<file path="config.mk">
export PLATFORM = asap7
export DESIGN_NAME = iic_codec_init_seq
export DESIGN_NICKNAME = d
export VERILOG_FILES = /design/src/rtl/iic_codec_init_seq.sv
export SDC_FILE = /design/constraint.sdc
export NUM_CORES = 1
export LEC_CHECK = 0
export BUFFER_PORTS_ARGS = -buffer_cell BUFx2_ASAP7_75t_R
export CORE_UTILIZATION = 45
export CORNER = BC
export DETAILED_ROUTE_END_ITERATION = 8
export MAX_ROUTING_LAYER = M5
export PLACE_DENSITY_LB_ADDON = 0.3
export SYNTH_ARGS = -nofsm -noshare
export SYNTH_HDL_FRONTEND = slang
export SYNTH_SLANG_ARGS = --single-unit
</file>
<file path="constraint.sdc">
# times in ps, capacitances in fF
create_clock -name clk_i -period 485 [get_ports clk_i]
set_input_delay 48.5 -clock clk_i [delete_from_list [all_inputs] [get_ports clk_i]]
set_output_delay 48.5 -clock clk_i [all_outputs]
set_load 10 [all_outputs]
</file>
<file path="src/rtl/iic_codec_init_seq.sv">
// Codec init sequencer: walks a register table through the IIC bus master one
// transaction per entry, retrying NACKed or timed-out entries and reporting status.
module iic_codec_init_seq #(
    parameter int N_ENTRIES = 32,
    parameter int RETRIES   = 3,
    parameter int TIMEOUT   = 4096,
    parameter int GAP       = 16
) (
    input  logic        clk_i,
    input  logic        rst_i,
    input  logic        start_i,
    output logic [7:0]  tbl_addr_o,
    input  logic [23:0] tbl_data_i,
    output logic [7:0]  drv_DA_o,
    output logic [7:0]  drv_RA_o,
    output logic [7:0]  drv_data_o,
    output logic        drv_vld_o,
    input  logic        drv_rdy_i,
    input  logic [31:0] drv_ack_i,
    input  logic [31:0] drv_rdata_i,
    output logic        busy_o,
    output logic        done_o,
    output logic        err_o,
    output logic [7:0]  err_idx_o,
    output logic [31:0] err_ack_o,
    output logic [31:0] rdata_o,
    output logic [7:0]  entry_cnt_o
);
    localparam int TW = (TIMEOUT > 1) ? $clog2(TIMEOUT) : 1;
    localparam int GW = (GAP > 1) ? $clog2(GAP) : 1;
    localparam logic [7:0]    LAST_IDX  = 8'(N_ENTRIES - 1);
    localparam logic [TW-1:0] TMO_LAST  = TW'(TIMEOUT - 1);
    localparam logic [GW-1:0] GAP_LAST  = GW'(GAP - 1);
    localparam logic [2:0]    RETRY_MAX = 3'(RETRIES);

    typedef enum logic [3:0] {
        S_IDLE, S_FETCH, S_LOAD, S_ISSUE, S_WAIT_BUSY,
        S_WAIT_DONE, S_CHECK, S_GAP, S_DONE, S_ERROR
    } state_t;

    state_t        state_q, state_d;
    logic [1:0]    start_hist_q, start_hist_d;
    logic [7:0]    idx_q, idx_d;
    logic [2:0]    retry_q, retry_d;
    logic [TW-1:0] tmo_cnt_q, tmo_cnt_d;
    logic          tmo_flag_q, tmo_flag_d;
    logic [GW-1:0] gap_cnt_q, gap_cnt_d;
    logic          issue_cnt_q, issue_cnt_d;
    logic [7:0]    tbl_addr_q, tbl_addr_d;
    logic [7:0]    da_q, da_d, ra_q, ra_d, data_q, data_d;
    logic          busy_q, busy_d, done_q, done_d, err_q, err_d;
    logic [7:0]    err_idx_q, err_idx_d;
    logic [31:0]   err_ack_q, err_ack_d;
    logic [31:0]   rdata_q, rdata_d;
    logic [7:0]    entry_cnt_q, entry_cnt_d;

    logic          start_edge;
    logic [31:0]   ack_sampled;

    assign start_edge  = start_hist_q[0] & ~start_hist_q[1];
    // A timed-out attempt reports an all-ones ACK, so pass reduces to ack==0.
    assign ack_sampled = tmo_flag_q ? '1 : drv_ack_i;

    always_comb begin
        state_d      = state_q;
        start_hist_d = {start_hist_q[0], start_i};
        idx_d        = idx_q;
        retry_d      = retry_q;
        tmo_cnt_d    = tmo_cnt_q;
        tmo_flag_d   = tmo_flag_q;
        gap_cnt_d    = gap_cnt_q;
        issue_cnt_d  = issue_cnt_q;
        tbl_addr_d   = tbl_addr_q;
        da_d         = da_q;
        ra_d         = ra_q;
        data_d       = data_q;
        busy_d       = busy_q;
        done_d       = done_q;
        err_d        = err_q;
        err_idx_d    = err_idx_q;
        err_ack_d    = err_ack_q;
        rdata_d      = rdata_q;
        entry_cnt_d  = entry_cnt_q;

        unique case (state_q)
            S_IDLE, S_DONE, S_ERROR: begin
                if (start_edge) begin
                    done_d      = 1'b0;
                    err_d       = 1'b0;
                    err_idx_d   = '0;
                    err_ack_d   = '0;
                    entry_cnt_d = '0;
                    idx_d       = '0;
                    retry_d     = '0;
                    busy_d      = 1'b1;
                    state_d     = S_FETCH;
                end
            end
            S_FETCH: begin
                tbl_addr_d = idx_q;
                state_d    = S_LOAD;
            end
            S_LOAD: begin
                {da_d, ra_d, data_d} = tbl_data_i;
                if (drv_rdy_i) begin
                    tmo_cnt_d   = '0;
                    tmo_flag_d  = 1'b0;
                    issue_cnt_d = 1'b0;
                    state_d     = S_ISSUE;
                end
            end
            S_ISSUE, S_WAIT_BUSY, S_WAIT_DONE: begin
                if (tmo_cnt_q == TMO_LAST) begin
                    tmo_flag_d = 1'b1;
                    state_d    = S_CHECK;
                end else begin
                    tmo_cnt_d = tmo_cnt_q + 1'b1;
                    if (state_q == S_ISSUE) begin
                        issue_cnt_d = 1'b1;
                        if (issue_cnt_q) state_d = S_WAIT_BUSY;
                    end else if (state_q == S_WAIT_BUSY) begin
                        if (!drv_rdy_i) state_d = S_WAIT_DONE;
                    end else if (drv_rdy_i) begin
                        state_d = S_CHECK;
                    end
                end
            end
            S_CHECK: begin
                if (ack_sampled == '0) begin
                    entry_cnt_d = entry_cnt_q + 1'b1;
                    retry_d     = '0;
                    if (da_q[0]) rdata_d = drv_rdata_i;
                    if (idx_q == LAST_IDX) begin
                        done_d  = 1'b1;
                        busy_d  = 1'b0;
                        state_d = S_DONE;
                    end else begin
                        idx_d     = idx_q + 1'b1;
                        gap_cnt_d = '0;
                        state_d   = S_GAP;
                    end
                end else if (retry_q < RETRY_MAX) begin
                    retry_d   = retry_q + 1'b1;
                    gap_cnt_d = '0;
                    state_d   = S_GAP;
                end else begin
                    err_idx_d = idx_q;
                    err_ack_d = ack_sampled;
                    err_d     = 1'b1;
                    done_d    = 1'b0;
                    busy_d    = 1'b0;
                    state_d   = S_ERROR;
                end
            end
            S_GAP: begin
                if (gap_cnt_q == GAP_LAST) state_d = S_FETCH;
                else gap_cnt_d = gap_cnt_q + 1'b1;
            end
            default: state_d = S_IDLE;
        endcase
    end

    always_ff @(posedge clk_i or posedge rst_i) begin
        if (rst_i) begin
            state_q      <= S_IDLE;
            start_hist_q <= '0;
            idx_q        <= '0;
            retry_q      <= '0;
            tmo_cnt_q    <= '0;
            tmo_flag_q   <= 1'b0;
            gap_cnt_q    <= '0;
            issue_cnt_q  <= 1'b0;
            tbl_addr_q   <= '0;
            da_q         <= '0;
            ra_q         <= '0;
            data_q       <= '0;
            busy_q       <= 1'b0;
            done_q       <= 1'b0;
            err_q        <= 1'b0;
            err_idx_q    <= '0;
            err_ack_q    <= '0;
            rdata_q      <= '0;
            entry_cnt_q  <= '0;
        end else begin
            state_q      <= state_d;
            start_hist_q <= start_hist_d;
            idx_q        <= idx_d;
            retry_q      <= retry_d;
            tmo_cnt_q    <= tmo_cnt_d;
            tmo_flag_q   <= tmo_flag_d;
            gap_cnt_q    <= gap_cnt_d;
            issue_cnt_q  <= issue_cnt_d;
            tbl_addr_q   <= tbl_addr_d;
            da_q         <= da_d;
            ra_q         <= ra_d;
            data_q       <= data_d;
            busy_q       <= busy_d;
            done_q       <= done_d;
            err_q        <= err_d;
            err_idx_q    <= err_idx_d;
            err_ack_q    <= err_ack_d;
            rdata_q      <= rdata_d;
            entry_cnt_q  <= entry_cnt_d;
        end
    end

    assign tbl_addr_o  = tbl_addr_q;
    assign drv_DA_o    = da_q;
    assign drv_RA_o    = ra_q;
    assign drv_data_o  = data_q;
    assign drv_vld_o   = (state_q == S_ISSUE);
    assign busy_o      = busy_q;
    assign done_o      = done_q;
    assign err_o       = err_q;
    assign err_idx_o   = err_idx_q;
    assign err_ack_o   = err_ack_q;
    assign rdata_o     = rdata_q;
    assign entry_cnt_o = entry_cnt_q;
endmodule
</file>
---- Word-level counts from Yosys, hierarchy flattened ----
Index checks and enable logic that the tools add are counted.
Widths: inputs -> output; s select.
word-level totals
  bits in registers ....................... 150
  latch bits .............................. 0
  bits in writable memories ............... 0
  memory bits (read-only) ................. 0
  logic and storage cells ................. 132
  memories ................................ 0
operators by class
  add/subtract/negate cells ............... 5
  $mul .................................... 0
  divide/modulo/power cells ............... 0
  $lt $le $gt $ge ......................... 1
  eq/ne operators ......................... 30
  shift operators ......................... 0
  muxes and demuxes ....................... 57
  bitwise logic cells ..................... 2
  reductions and logical operators ........ 18
operators with widths
  cell                   count
  $mux 32                4
  $mux 4                 16
  $pmux 32 s2            1
  $mux 8                 6
  $pmux 8 s2             3
  $logic_not 32->1       1
  $mux 12                2
  $pmux 12 s2            1
  $pmux 4 s6             1
  $ne 2x2->1 const B     11
  $reduce_and 4->1       5
  $add 8x1->8 const B    2
  $eq 4x3->1 const B     4
  $reduce_and 3->1       5
  $mux 1                 13
  $add 12x1->12 const B  1
  $eq 12x12->1 const B   1
  $eq 4x4->1 const B     3
  $ne 3x3->1 const B     4
  $ne 5x5->1 const B     2
  $pmux 1 s2             5
  $mux 3                 3
  $eq 4x2->1 const B     2
  $eq 8x5->1 const B     1
  13 further kinds       16

---- Longest topological paths before layout ----
Gate-level depths: netlist of the first run.
  depth in word-level cells ............... 5
  depth in mapped cells ................... 9

---- Worst setup path after synthesis of the first run ----
Ideal clock, no wire load.
  kind .................................... in2reg
  from .................................... input port drv_ack_i[10]
  to ...................................... register idx_q[2]
  library setup time ...................... 14.7 ps
  data arrival time ....................... 230.9 ps
  required time ........................... 470.3 ps
  slack ................................... 239.4 ps
  stages .................................. 7
  cell sequence ........................... OR4x1 > OR5x1 > OR4x1 > BUFx6f > OAI21x1 > AND3x4 > AO22x2
between the ends
  cells in the longest elaborated chain, start to end .. 4
ends and longest elaborated chain
  what                        line  RTL
  from (decl)                 19    input logic [31:0] drv_ack_i,
  $mux 32                     62    assign ack_sampled = tmo_flag_q ? '1 : drv_ack_i;
  $logic_not 32->1            129   if (ack_sampled == '0) begin
  $ne 2x2->1 (no line)        n/a
  $reduce_and 4->1 (no line)  n/a
  to (signal assigned)        187   idx_q <= idx_d;
  to (decl)                   43    logic [7:0] idx_q, idx_d;
Every way passes these cells.
A chain may end at the register's enable or synchronous reset.

---- Worst setup path after layout of the first run ----
  from .................................... register state_q[1]
  to ...................................... register err_ack_q[27] (netlist: err_ack_o[27])
between the ends
  cells in the longest elaborated chain, start to end .. 4
ends and longest elaborated chain
  what                                                       line  RTL
  from (decl)                                                41    state_t state_q, state_d;
  from (signal assigned)                                     185   state_q <= state_d;
  $eq 4x4->1 or $logic_not 4->1 (tied branches)              85    unique case (state_q)
  $reduce_or 3->1                                            85
  $ne 2x2->1 (no line) or $reduce_bool 2->1 (tied branches)  n/a
  $reduce_and 4->1 (no line)                                 n/a
  to (signal assigned)                                       201   err_ack_q <= err_ack_d;
  to (decl)                                                  53    logic [31:0] err_ack_q, err_ack_d;
Several ways; a longest one is shown, not always the timed one.

==> results of run 1 <==
==> per-layer routing <==
| metal | up-vias | global-route usage [%] | wire length (um) |
|---|---|---|---|
| M7 | - | - | 0 |
| M6 | 0 | - | 0 |
| M5 | 0 | 3.10 | 100 |
| M4 | 115 | 2.33 | 242 |
| M3 | 573 | 17.2 | 1130 |
| M2 | 4544 | 22.3 | 913 |
| M1 | 3197 | - | - |
==> cells in the mapped netlist <==
library cell and instances:
AO21x2 4, BUFx4f 1, AO221x1 3, XNOR2x2 1
DFFASRHQNx1 150, AOI221x1 1, BUFx3 7, OA211x2 4
AO31x2 2, OR4x1 26, AOI21x1 9, BUFx2 30
AND2x2 9, AND4x1 3, AO21x1 33, AO32x1 2
NOR3x1 2, OAI21x1 20, AND5x1 3, INVx1 144
TIEHIx1 1, OR5x1 5, BUFx6f 1, AND3x1 49
OR2x2 74, OR3x1 24, AOI211x1 2, AOI22x1 2
AO22x1 1, NAND2x1 43, AND3x4 1, NAND3x2 1
OA21x2 123, AO22x2 1, NOR2x1 11
==> report_power, final <==
group          internal (mW)  switching, mW  leakage [nW]
logic                  0.452          0.718          56.3
registers              0.591         0.0811          17.4
clock network          0.220          0.217          4.49
total                   1.26           1.02          78.1
==> logic make-up (layout without fill, tap and decap cells) <==
logic type | count (synthesis) | count (layout) | synth area share [%]
and+or+nand+nor | 251 | 251 | 20.7
AOI/OAI and AO/OA | 207 | 207 | 19.7
buffers and inverters | 183 | 423 | 8.40
DFF | 150 | 150 | 51.0
other | 1 | 150 | 0.0392
xor gates and xnor gates | 1 | 1 | 0.144
==> cell type report <==
| class | count | area, sq um | area share (%) |
|---|---|---|---|
| Clock buffer | 17 | 3.37 | 2.35 |
| Clock inverter | 15 | 3.08 | 2.15 |
| Inverter | 144 | 6.33 | 4.42 |
| Multi-Input combinational cell | 459 | 45.2 | 31.6 |
| Sequential cell | 150 | 56.9 | 39.7 |
| Tap cell | 114 | 3.32 | 2.32 |
| Tie cell | 150 | 6.56 | 4.58 |
| Timing Repair Buffer | 247 | 18.4 | 12.9 |
==> flip-flops by register name, indices dropped and copies added, names as in the netlist, 2 cells and up <==
signal	cells
err_ack_o	32
rdata_o	32
tmo_cnt_q	12
drv_DA_o	8
drv_RA_o	8
drv_data_o	8
entry_cnt_o	8
err_idx_o	8
idx_q	8
tbl_addr_o	8
gap_cnt_q	4
state_q	4
retry_q	3
start_hist_q	2
==> critical path: cells and delay by family (launching register included) <==
family | cells | cell delay, ps
and+or+nand+nor | 4 | 206
DFF | 1 | 73
AOI/OAI and AO/OA | 1 | 32
==> how the worst min path moves through the flow <==
stage / slack (ps) / endpoint / cells past startpoint
global route: 2 / rdata_o[7]$_DFFE_PP0P_ / 2
floorplan: 37 / busy_o$_DFFE_PP0P_ / 1
detailed placement: 39 / busy_o$_DFFE_PP0P_ / 1
CTS: 0.07 / rdata_o[13]$_DFFE_PP0P_ / 2
finish: 2 / rdata_o[17]$_DFFE_PP0P_ / 2
global placement: 38 / busy_o$_DFFE_PP0P_ / 1
==> run metrics, run 1 <==
largest stage delay on the critical path=approximately 110 ps; critical path data required time=532 ps; Clock Path Buffers=2; All-Layer GR Usage=roughly an eighth; drt first pass iters=3; Initial Utilization=46.2%; root buffer selected by CTS=BUFx4; Setup CP Type=reg2reg; Final min period=337 ps; post-DR wirelength/cell=approximately 1.8 um; via/cell ratio=between 6 and 7; worst slew pin tran=just over 200 ps; crit path max-delay cell type=AND3x1; slack of the critical path=about 150 ps; hold_ws=approximately 2.4 ps; Synth cell types=35; CP Max Fanout=41; Nets=1,261; worst vdd ir=between 5 and 6 mV; f_max=~3000 MHz; Worst setup endpoint=err_ack_o[27]$_DFFE_PP0P_; H-tree levels=4; Slew HR=approximately a third; yosys warns=1; critical path's most frequent cell=AND3x1; Yosys top cell area share=51.0%; max cap viols=0; Die W=17.7 um; num rows=57; reg2reg setup slack=148 ps; post-CTS setup buffer count=0; CTS Buf Count=17; layout cell share with drive strength beyond 1=between 40% and 50%; number of global-route vias before repair=7,703; Boundary Pins=~210; synth top area cells=DFFASRHQNx1 51%, OA21x2 11%, OR2x2 5.8%; status=complete, no violations; residual DRC count=0; Synth-to-Final Area Change=28.4%; CTS resizes=0; P_leak=just under 80 nW; I/O Buffers=between 200 and 250; Slew Viols, Final=0; hold crit path type=in2async; most frequent cells in the layout=242 x BUFx2, 150 x DFFASRHQNx1, 150 x TIEHIx1; via count=~8.4k; Seq/Total Area, Yosys=between 50% and 60%; routed wire length=between 2000 and 2500 um; #FFs+latches synth=150; first-pass GRT wire length=3800 um; Worst Path Arrival=385 ps; core area=241 sq um; launching point of the worst reg2reg path=state_q[1]$_DFFE_PP0P_; worst-case reg-to-reg path depth=5; number of placed instances with taps included=about 1.2k; commonest non-fill, non-tap cell in the layout=BUFx2; # fillers=approximately 1.3k; Crit. Startpoint=state_q[1]$_DFFE_PP0P_; TritonCTS Sinks=150; PwrDens=15,900 nW/um^2; Tcrit/Tclk final=about 69%; CTS tree=built; global-route congestion overflow total=0; full die area=between 300 and 400 sq um; Non-Filler Instances=~1.3k; unrepaired setup endpoints after global routing=no; antenna viol nets, final=0; worst-path cell chain=NOR2x1, AND3x1, AND3x1, OA21x2, OR2x2; element type at the critical path end=register; cell taking the most area after synthesis=DFFASRHQNx1; Final Setup Violations=0; Post-Syn Area=approximately 110 sq um; Iter 0 DRT Violations=167; placed instance area=134 sq um; Core Util, Final=between 50% and 60%; Fin. Hold Viols=0; Hold Buf Count CTS=34; Die Y=about 18 um; diode count=0; hpwl dp=approximately 1700 um; Mapped Avg Cell Area=about 0.14 sq um; DP Worst Slack=150 ps; clock latency on the worst-skew pair=about 63 ps; largest net degree at the start of global routing=92; Clock Skews=between 4 and 5 ps; RePlAce Congestion=between 0.6 and 0.7; synthesized netlist cell count=between 700 and 800; fin area=~140 sq um; setup TNS=0 ps; RR Endpoint=err_ack_o[27]$_DFFE_PP0P_; Clk pin slew, worst setup/hold paths=~14 ps; Pwr Total=2.28 mW; startpoint types=register
(Power assumes the default switching activity.)
==> run 2: changes to the inputs <==
--- a/config.mk
+++ b/config.mk
@@ -5,6 +5,7 @@
 export SDC_FILE = /design/constraint.sdc
 export NUM_CORES = 1
 export LEC_CHECK = 0
+export ABC_AREA = 1
 export BUFFER_PORTS_ARGS = -buffer_cell BUFx2_ASAP7_75t_R
 export CORE_UTILIZATION = 45
 export CORNER = BC
==> constraint.sdc (replaced) <==
# times in ps, capacitances in fF
create_clock -name clk_i -period 340 [get_ports clk_i]
set_input_delay 34 -clock clk_i [delete_from_list [all_inputs] [get_ports clk_i]]
set_output_delay 34 -clock clk_i [all_outputs]
set_load 10 [all_outputs]
==> run 2 against run 1 <==
  * Register-to-register slack lost 110 ps
  * Area after synthesis grew 7.9%
  * Sequential share of layout area shrank 4.1 points
  * Worst hold slack lost 0.21 ps
  * Global-route usage grew 0.22 points
  * Clock-buffer cell count grew 3
  * Synthesized cell count grew 7.9%
  * Core utilization grew 1.1 points
  * Largest cell class unchanged
  * Total power grew 20%
  * Combinational power grew 13%
  * Highest routed layer unchanged
==> run metrics, run 2 <==
Non-Filler Instances=1,498 (+16%); Initial Utilization=45.5% (-0.73 points); commonest non-fill, non-tap cell in the layout=BUFx2; worst slew pin tran=128 ps (-80.1 ps); Yosys top cell area share=47.3% (-3.7 points); Synth-to-Final Area Change=32.9%; TritonCTS Sinks=150 (unchanged); Clock Skews=4.52 ps (+0.434 ps); max cap viols=0 (unchanged); H-tree levels=4 (unchanged); reg2reg setup slack=34 ps (-114 ps); crit path max-delay cell type=DFFASRHQNx1; diode count=0 (unchanged); drt first pass iters=4 (+1); Most Crowded Layer GR=M2; most common cell in the netlist=INVx1; yosys warns=1 (unchanged); most frequent cells in the layout=358 x BUFx2, 191 x INVx1, 150 x DFFASRHQNx1, 150 x TIEHIx1, 132 x OAI21x1; worst vdd ir=7.19 mV (+20%); via count=9,016 (+7.0%); unrepaired setup endpoints after global routing=no; CP Max Fanout=32 (-22%); Nets=1,457 (+16%); synth top area cells=DFFASRHQNx1 47%, OAI21x1 13%, INVx1 7.0%; first-pass GRT wire length=4160 um (+9.4%); Mapped Avg Cell Area=0.141 sq um (about the same); number of placed instances with taps included=1,316 (+7.2%); Clock Path Buffers=2 (unchanged); All-Layer GR Usage=12.1% (+0.22 points); Die Y=18.3 um (+3.4%); CTS Buf Count=17 (unchanged); Main synth FF type=DFFASRHQNx1; RePlAce Congestion=0.597 (-2.1%); num rows=60 (+5.3%); core area=264 sq um (+9.6%); Slew Viols, Final=0 (unchanged); M3 GRT Util=19.0% (+1.8 points); post-DR wirelength/cell=1.68 um (-8.3%); Worst Path Arrival=351 ps (-33 ps); layout cell share with drive strength beyond 1=36.0% (-6.4 points); global-route M2 utilization=21.3% (-0.96 points); GR Util M4=2.09% (-0.24 points); Die W=18.3 um (+3.4%); global-route congestion overflow total=0 (unchanged); worst-path cell chain=INVx2, NOR2x1, AND3x4, INVx3, NOR3x2, NOR2x2, NAND2x1, NAND2x2, BUFx6f, OAI21x1; I/O Buffers=207 (unchanged); Fin. Hold Viols=0 (unchanged); CTS tree=built; Iter 0 DRT Violations=105 (-37%); root buffer selected by CTS=BUFx4; antenna viol nets, final=0 (unchanged); post-CTS setup buffer count=0 (unchanged); status=complete, no violations; synthesized netlist cell count=856 (+7.9%); Synth top cells by count=192 x INVx1, 150 x DFFASRHQNx1, 132 x OAI21x1; Pwr Total=2.73 mW (+20%); setup TNS=0 ps (unchanged); Tcrit/Tclk final=90.0% (+21 points); f_max=3270 MHz (+10%); hold crit path type=in2reg; Slew HR=60.2% (+25 points); P_leak=79.7 nW (+2.0%); full die area=337 sq um (+7.0%); async set-reset flop share out of synthesis=100% (unchanged); number of global-route vias before repair=8,602 (+12%); largest stage delay on the critical path=58 ps (-55 ps); Synth cell types=33 (-5.7%); Clk pin slew, worst setup/hold paths=12 ps (about the same); residual DRC count=0 (unchanged); Boundary Pins=208 (unchanged); via/cell ratio=6.02 (-7.5%); Post-Syn Area=120 sq um (+7.9%); startpoint types=register; element type at the critical path end=register; routed wire length=2520 um (+6.0%); hold_ws=2.16 ps (-0.212 ps); clock latency on the worst-skew pair=63 ps (about the same); #FFs+latches synth=150 (unchanged); PwrDens=17,100 nW/um^2 (+7.3%); largest net degree at the start of global routing=54 (-41%); Final Setup Violations=0 (unchanged); Final min period=306 ps (-31.0 ps); Seq/Total Area, Yosys=47.3% (-3.7 points); critical path data required time=385 ps (-147 ps); hpwl dp=1810 um (+6.7%); cell taking the most area after synthesis=DFFASRHQNx1; Setup CP Type=reg2reg
==> run 2: changes by cell type after synthesis, moves of 17 or more <==
cell and change:
INVx1 +48, NAND2x1 +25, NAND2x2 +36, NOR2x1 +59, OA21x2 -119, OAI21x1 +112, OR2x2 -73, OR3x1 -23
OR4x1 -25, XOR2x2 +17
==> run 2: cell families (layout without fill, tap and decap cells) <==
group | after synthesis | in the layout | synth area share, %
buf+inv | 228 | 601 | 10.0
simple gates | 251 | 251 | 21.1
flops | 150 | 150 | 47.3
other cells | 1 | 150 | 0.0364
xor+xnor | 18 | 18 | 2.40
compound gates | 208 | 208 | 19.1
==> run 2: final timing paths <==
kind | from | end | cells past startpoint
worst max register to register | tmo_flag_q$_DFFE_PP0P_ | err_ack_o[4]$_DFFE_PP0P_ | 10
worst min-delay path | drv_ack_i[1] | err_ack_o[1]$_DFFE_PP0P_ | 4
worst max-delay path | tmo_flag_q$_DFFE_PP0P_ | err_ack_o[4]$_DFFE_PP0P_ | 10
min in group asynchronous | rst_i | rdata_o[22]$_DFFE_PP0P_ | 3
worst min register to register | start_hist_q[0]$_DFF_PP0_ | start_hist_q[1]$_DFF_PP0_ | 1
max in group asynchronous | rst_i | idx_q[2]$_DFFE_PP0P_ | 4
==> run 2: layer usage <==
metal | up-vias | wire length, um | share of wire, %
M1 | 3498 | - | -
M2 | 4876 | 946 | 37
M3 | 493 | 1270 | 50
M4 | 149 | 186 | 7.4
M5 | 0 | 121 | 4.8
M6 | 0 | 0 | 0
M7 | - | 0 | 0
==> run 2: repair_timing <==
| item | in CTS | in global routing |
|---|---|---|
| endpoints found under the hold margin | 105 | 2 |
| resized for setup | 0 | 0 |
| hold buffers | 148 | 2 |
==> run 2: area by class of cell <==
class                      count  area, sq um
tie                          150         6.56
inverter                     198         8.81
multi-input combinational    477         51.3
fill                        1395          104
timing repair buffer         371         27.5
tap                          120         3.50
sequential                   150         56.9
clock inverter                12         1.56
clock buffer                  20         3.79
==> run 2: through the flow <==
stage	util, %	setup WS (ps)	area [sq um]
CTS	60.4	46.4	160
floorplan	-	25.1	127
global placement	54.3	53.5	144
global route	60.5	28.3	160
finish	60.5	34.0	160
detailed placement	54.3	47.6	144
==> run 2: worst max-delay path: cells and delay by family, from the launching register on <==
family          cells  cell delay (ps)
compound gates      1               17
buf+inv             3               70
simple gates        6              119
flops               1               58
==> run 2: power by group <==
part / internal, mW / total, mW / switching [mW]
Clock: 0.332 / 0.623 / 0.291
Sequential: 0.681 / 0.786 / 0.105
Combinational: 0.410 / 1.32 / 0.912
Total: 1.42 / 2.73 / 1.31
==> run 3: changes to the inputs <==
--- a/config.mk
+++ b/config.mk
@@ -11,7 +11,8 @@
 export CORNER = BC
 export DETAILED_ROUTE_END_ITERATION = 8
 export MAX_ROUTING_LAYER = M5
-export PLACE_DENSITY_LB_ADDON = 0.3
+export PLACE_DENSITY = 0.8
+export RECOVER_POWER = 50
 export SYNTH_ARGS = -nofsm -noshare
 export SYNTH_HDL_FRONTEND = slang
 export SYNTH_SLANG_ARGS = --single-unit
==> run 3 against run 2 <==
  * The run now ends with capacitance limit, slew limit unresolved
  * Clock skew decreased by 0.23 ps
  * Critical path depth unchanged
  * Sequential power about the same
  * Flip-flop and latch count unchanged
  * Global-route usage about the same
  * Via count decreased by 0.26%
  * Clock-buffer cell count increased by 1
  * Cell count decreased by 0.13%
  * Worst setup slack improved by 11 ps
  * Combinational power about the same
  * Critical path type unchanged
  * Critical endpoint is now err_idx_o[1]$_DFFE_PP0P_
  * Largest cell class unchanged
==> run metrics, run 3 (synthesized netlist as in run 2, its figures left out) <==
reg2reg setup slack=45 ps (+11 ps); hpwl dp=1810 um (-0.25%); Nets=1,455 (-0.14%); combinational power share=47.3% (-1.1 points); Slew Viols, Final=61 (+61); drt first pass iters=4 (unchanged); Fin. Hold Viols=0 (unchanged); PwrDens=17,400 nW/um^2 (+1.9%); antenna viol nets, final=0 (unchanged); startpoint types=register; Switching Fraction=47.4% (-0.52 points); number of global-route vias before repair=8,599 (-0.035%); f_max=3390 MHz (+3.6%); largest net degree at the start of global routing=61 (+13%); Pwr Total=2.80 mW (+2.5%); CP Max Fanout=20 (-38%); via count=8,993 (-0.26%); core area=264 sq um (unchanged); Die Y=18.3 um (unchanged); Iter 0 DRT Violations=145 (+38%); Worst setup endpoint=err_idx_o[1]$_DFFE_PP0P_; Final min period=295 ps (-10.8 ps); worst slew pin tran=375 ps (+247 ps); RR Endpoint=err_idx_o[1]$_DFFE_PP0P_; number of placed instances with taps included=1,315 (-0.076%); crit path max-delay cell type=DFFASRHQNx1; CTS resizes=0 (unchanged); Crit. Startpoint=tmo_flag_q$_DFFE_PP0P_; failing checks=capacitance limit, slew limit; first-pass GRT wire length=4170 um (+0.24%); full die area=337 sq um (unchanged); TritonCTS Sinks=150 (unchanged); Sequential Area=56.9 sq um (unchanged); Seq pwr share=28.1% (-0.7 points); P_leak=80.1 nW (+0.46%); Die W=18.3 um (unchanged); clock latency on the worst-skew pair=63 ps (about the same); num rows=60 (unchanged); Setup CP Type=reg2reg; Slew HR=-17.1% (-77 points); Hold Buf Count CTS=148 (unchanged); CTS tree=built; via/cell ratio=6.01 (-0.12%); Synth-to-Final Area Change=33.7%; setup TNS=0 ps (unchanged); M2 WL=913 um (-3.5%); I/O Buffers=207 (unchanged); Final Setup Violations=0 (unchanged); Non-Filler Instances=1,496 (-0.13%); hold crit path type=in2reg; max cap viols=1 (+1); Hold Crit Depth=5 (+1); Cell Int Power=1.47 mW (+3.5%); commonest non-fill, non-tap cell in the layout=BUFx2; Psw=1.33 mW (+1.4%); unrepaired setup endpoints after global routing=no; Initial Utilization=45.5% (unchanged); global-route congestion overflow total=0 (unchanged); largest stage delay on the critical path=57 ps (about the same); launching point of the worst reg2reg path=tmo_flag_q$_DFFE_PP0P_; diode count=0 (unchanged); RePlAce Congestion=0.602 (+0.92%); critical path data required time=387 ps (+2 ps); area of the multi-input gates=51.3 sq um (unchanged); routed wire length=2570 um (+1.6%); wire length on M4=200 um (+7.5%); layout cell share with drive strength beyond 1=35.8% (-0.17 points); All-Layer GR Usage=12.1% (+0.021 points); # fillers=1,314 (-5.8%); worst-path cell chain=INVx2, NOR2x1, AND3x4, INVx3, NOR3x2, NOR2x2, NAND2x1, NAND2x2, BUFx6f, OAI21x1; post-CTS setup buffer count=0 (unchanged); Clock Skews=4.29 ps (-0.227 ps); CTS Buf Count=17 (unchanged); status=finished, violations left; M3 WL post-DR=1310 um (+3.2%); H-tree levels=4 (unchanged); root buffer selected by CTS=BUFx4; Boundary Pins=208 (unchanged); worst-case reg-to-reg path depth=10 (unchanged); Worst Path Arrival=343 ps (-9 ps); Clock Path Buffers=2 (unchanged); most frequent cells in the layout=358 x BUFx2, 192 x INVx1, 150 x DFFASRHQNx1, 150 x TIEHIx1, 132 x OAI21x1; Clk pin slew, worst setup/hold paths=12 ps (about the same); post-DR wirelength/cell=1.71 um (+1.8%); residual DRC count=0 (unchanged); Clk network pwr share=24.6% (+1.8 points); element type at the critical path end=register; worst vdd ir=7.12 mV (-1.0%); Tcrit/Tclk final=86.8% (-3.2 points)
run 3: power by group through the flow:
stage          registers [mW]  logic [mW]  clock network (mW)
2_1_floorplan           0.785        1.09                   0
3_3_place_gp            0.795        1.28                   0
3_5_place_dp            0.798        1.29                   0
4_1_cts                 0.786        1.33               0.695
5_1_grt                 0.794        1.37               0.716
6_report                0.787        1.32               0.689
run 3: area by class of cell:
class / instances / area share, %
tie cells: 150 / 4.08
well taps: 120 / 2.18
clock buffers: 21 / 2.67
multi-input cells: 477 / 31.9
clock inverters: 11 / 1.40
repair buffers: 369 / 17.0
inverters: 198 / 5.46
flip-flops and latches: 150 / 35.4
run 3: metal layers:
layer | GRT usage (%) | share of wire, % | up-vias
M1 | - | - | 3494
M2 | 20.6 | 36 | 4805
M3 | 19.3 | 51 | 537
M4 | 2.30 | 7.8 | 157
M5 | 3.20 | 5.5 | 0
M6 | - | 0 | 0
M7 | - | 0 | -
run 3: worst min-delay path by stage:
stage                         startpoint                        end  slack (ps)
2_1_floorplan                    start_i  start_hist_q[0]$_DFF_PP0_          24
3_5_place_dp   start_hist_q[0]$_DFF_PP0_  start_hist_q[1]$_DFF_PP0_          33
6_report                   drv_ack_i[25]  err_ack_o[25]$_DFFE_PP0P_           2
3_3_place_gp   start_hist_q[0]$_DFF_PP0_  start_hist_q[1]$_DFF_PP0_          33
5_1_grt                    drv_ack_i[30]  err_ack_o[30]$_DFFE_PP0P_         0.5
4_1_cts                   tbl_data_i[14]    drv_RA_o[6]$_DFFE_PP0P_         0.2
run 3: worst max-delay path, delay by kind of cell, from the launching register on:
kind	cells	cell delay (ps)
AO/OA/AOI/OAI	1	13
AND/OR/NAND/NOR	6	124
buffers and inverters	3	72
flip-flops	1	57
run 3: per-stage QoR:
step	instance area, sq um	setup WS [ps]	hold slack, ps	utilization, %
after CTS	161	50.1	0.223	60.9
after floorplan	127	25.1	24.0	-
after global routing	161	38.3	0.463	60.9
after global placement	144	58.0	33.2	54.3
final	161	44.7	1.98	60.9
after detailed placement	144	50.6	33.4	54.3
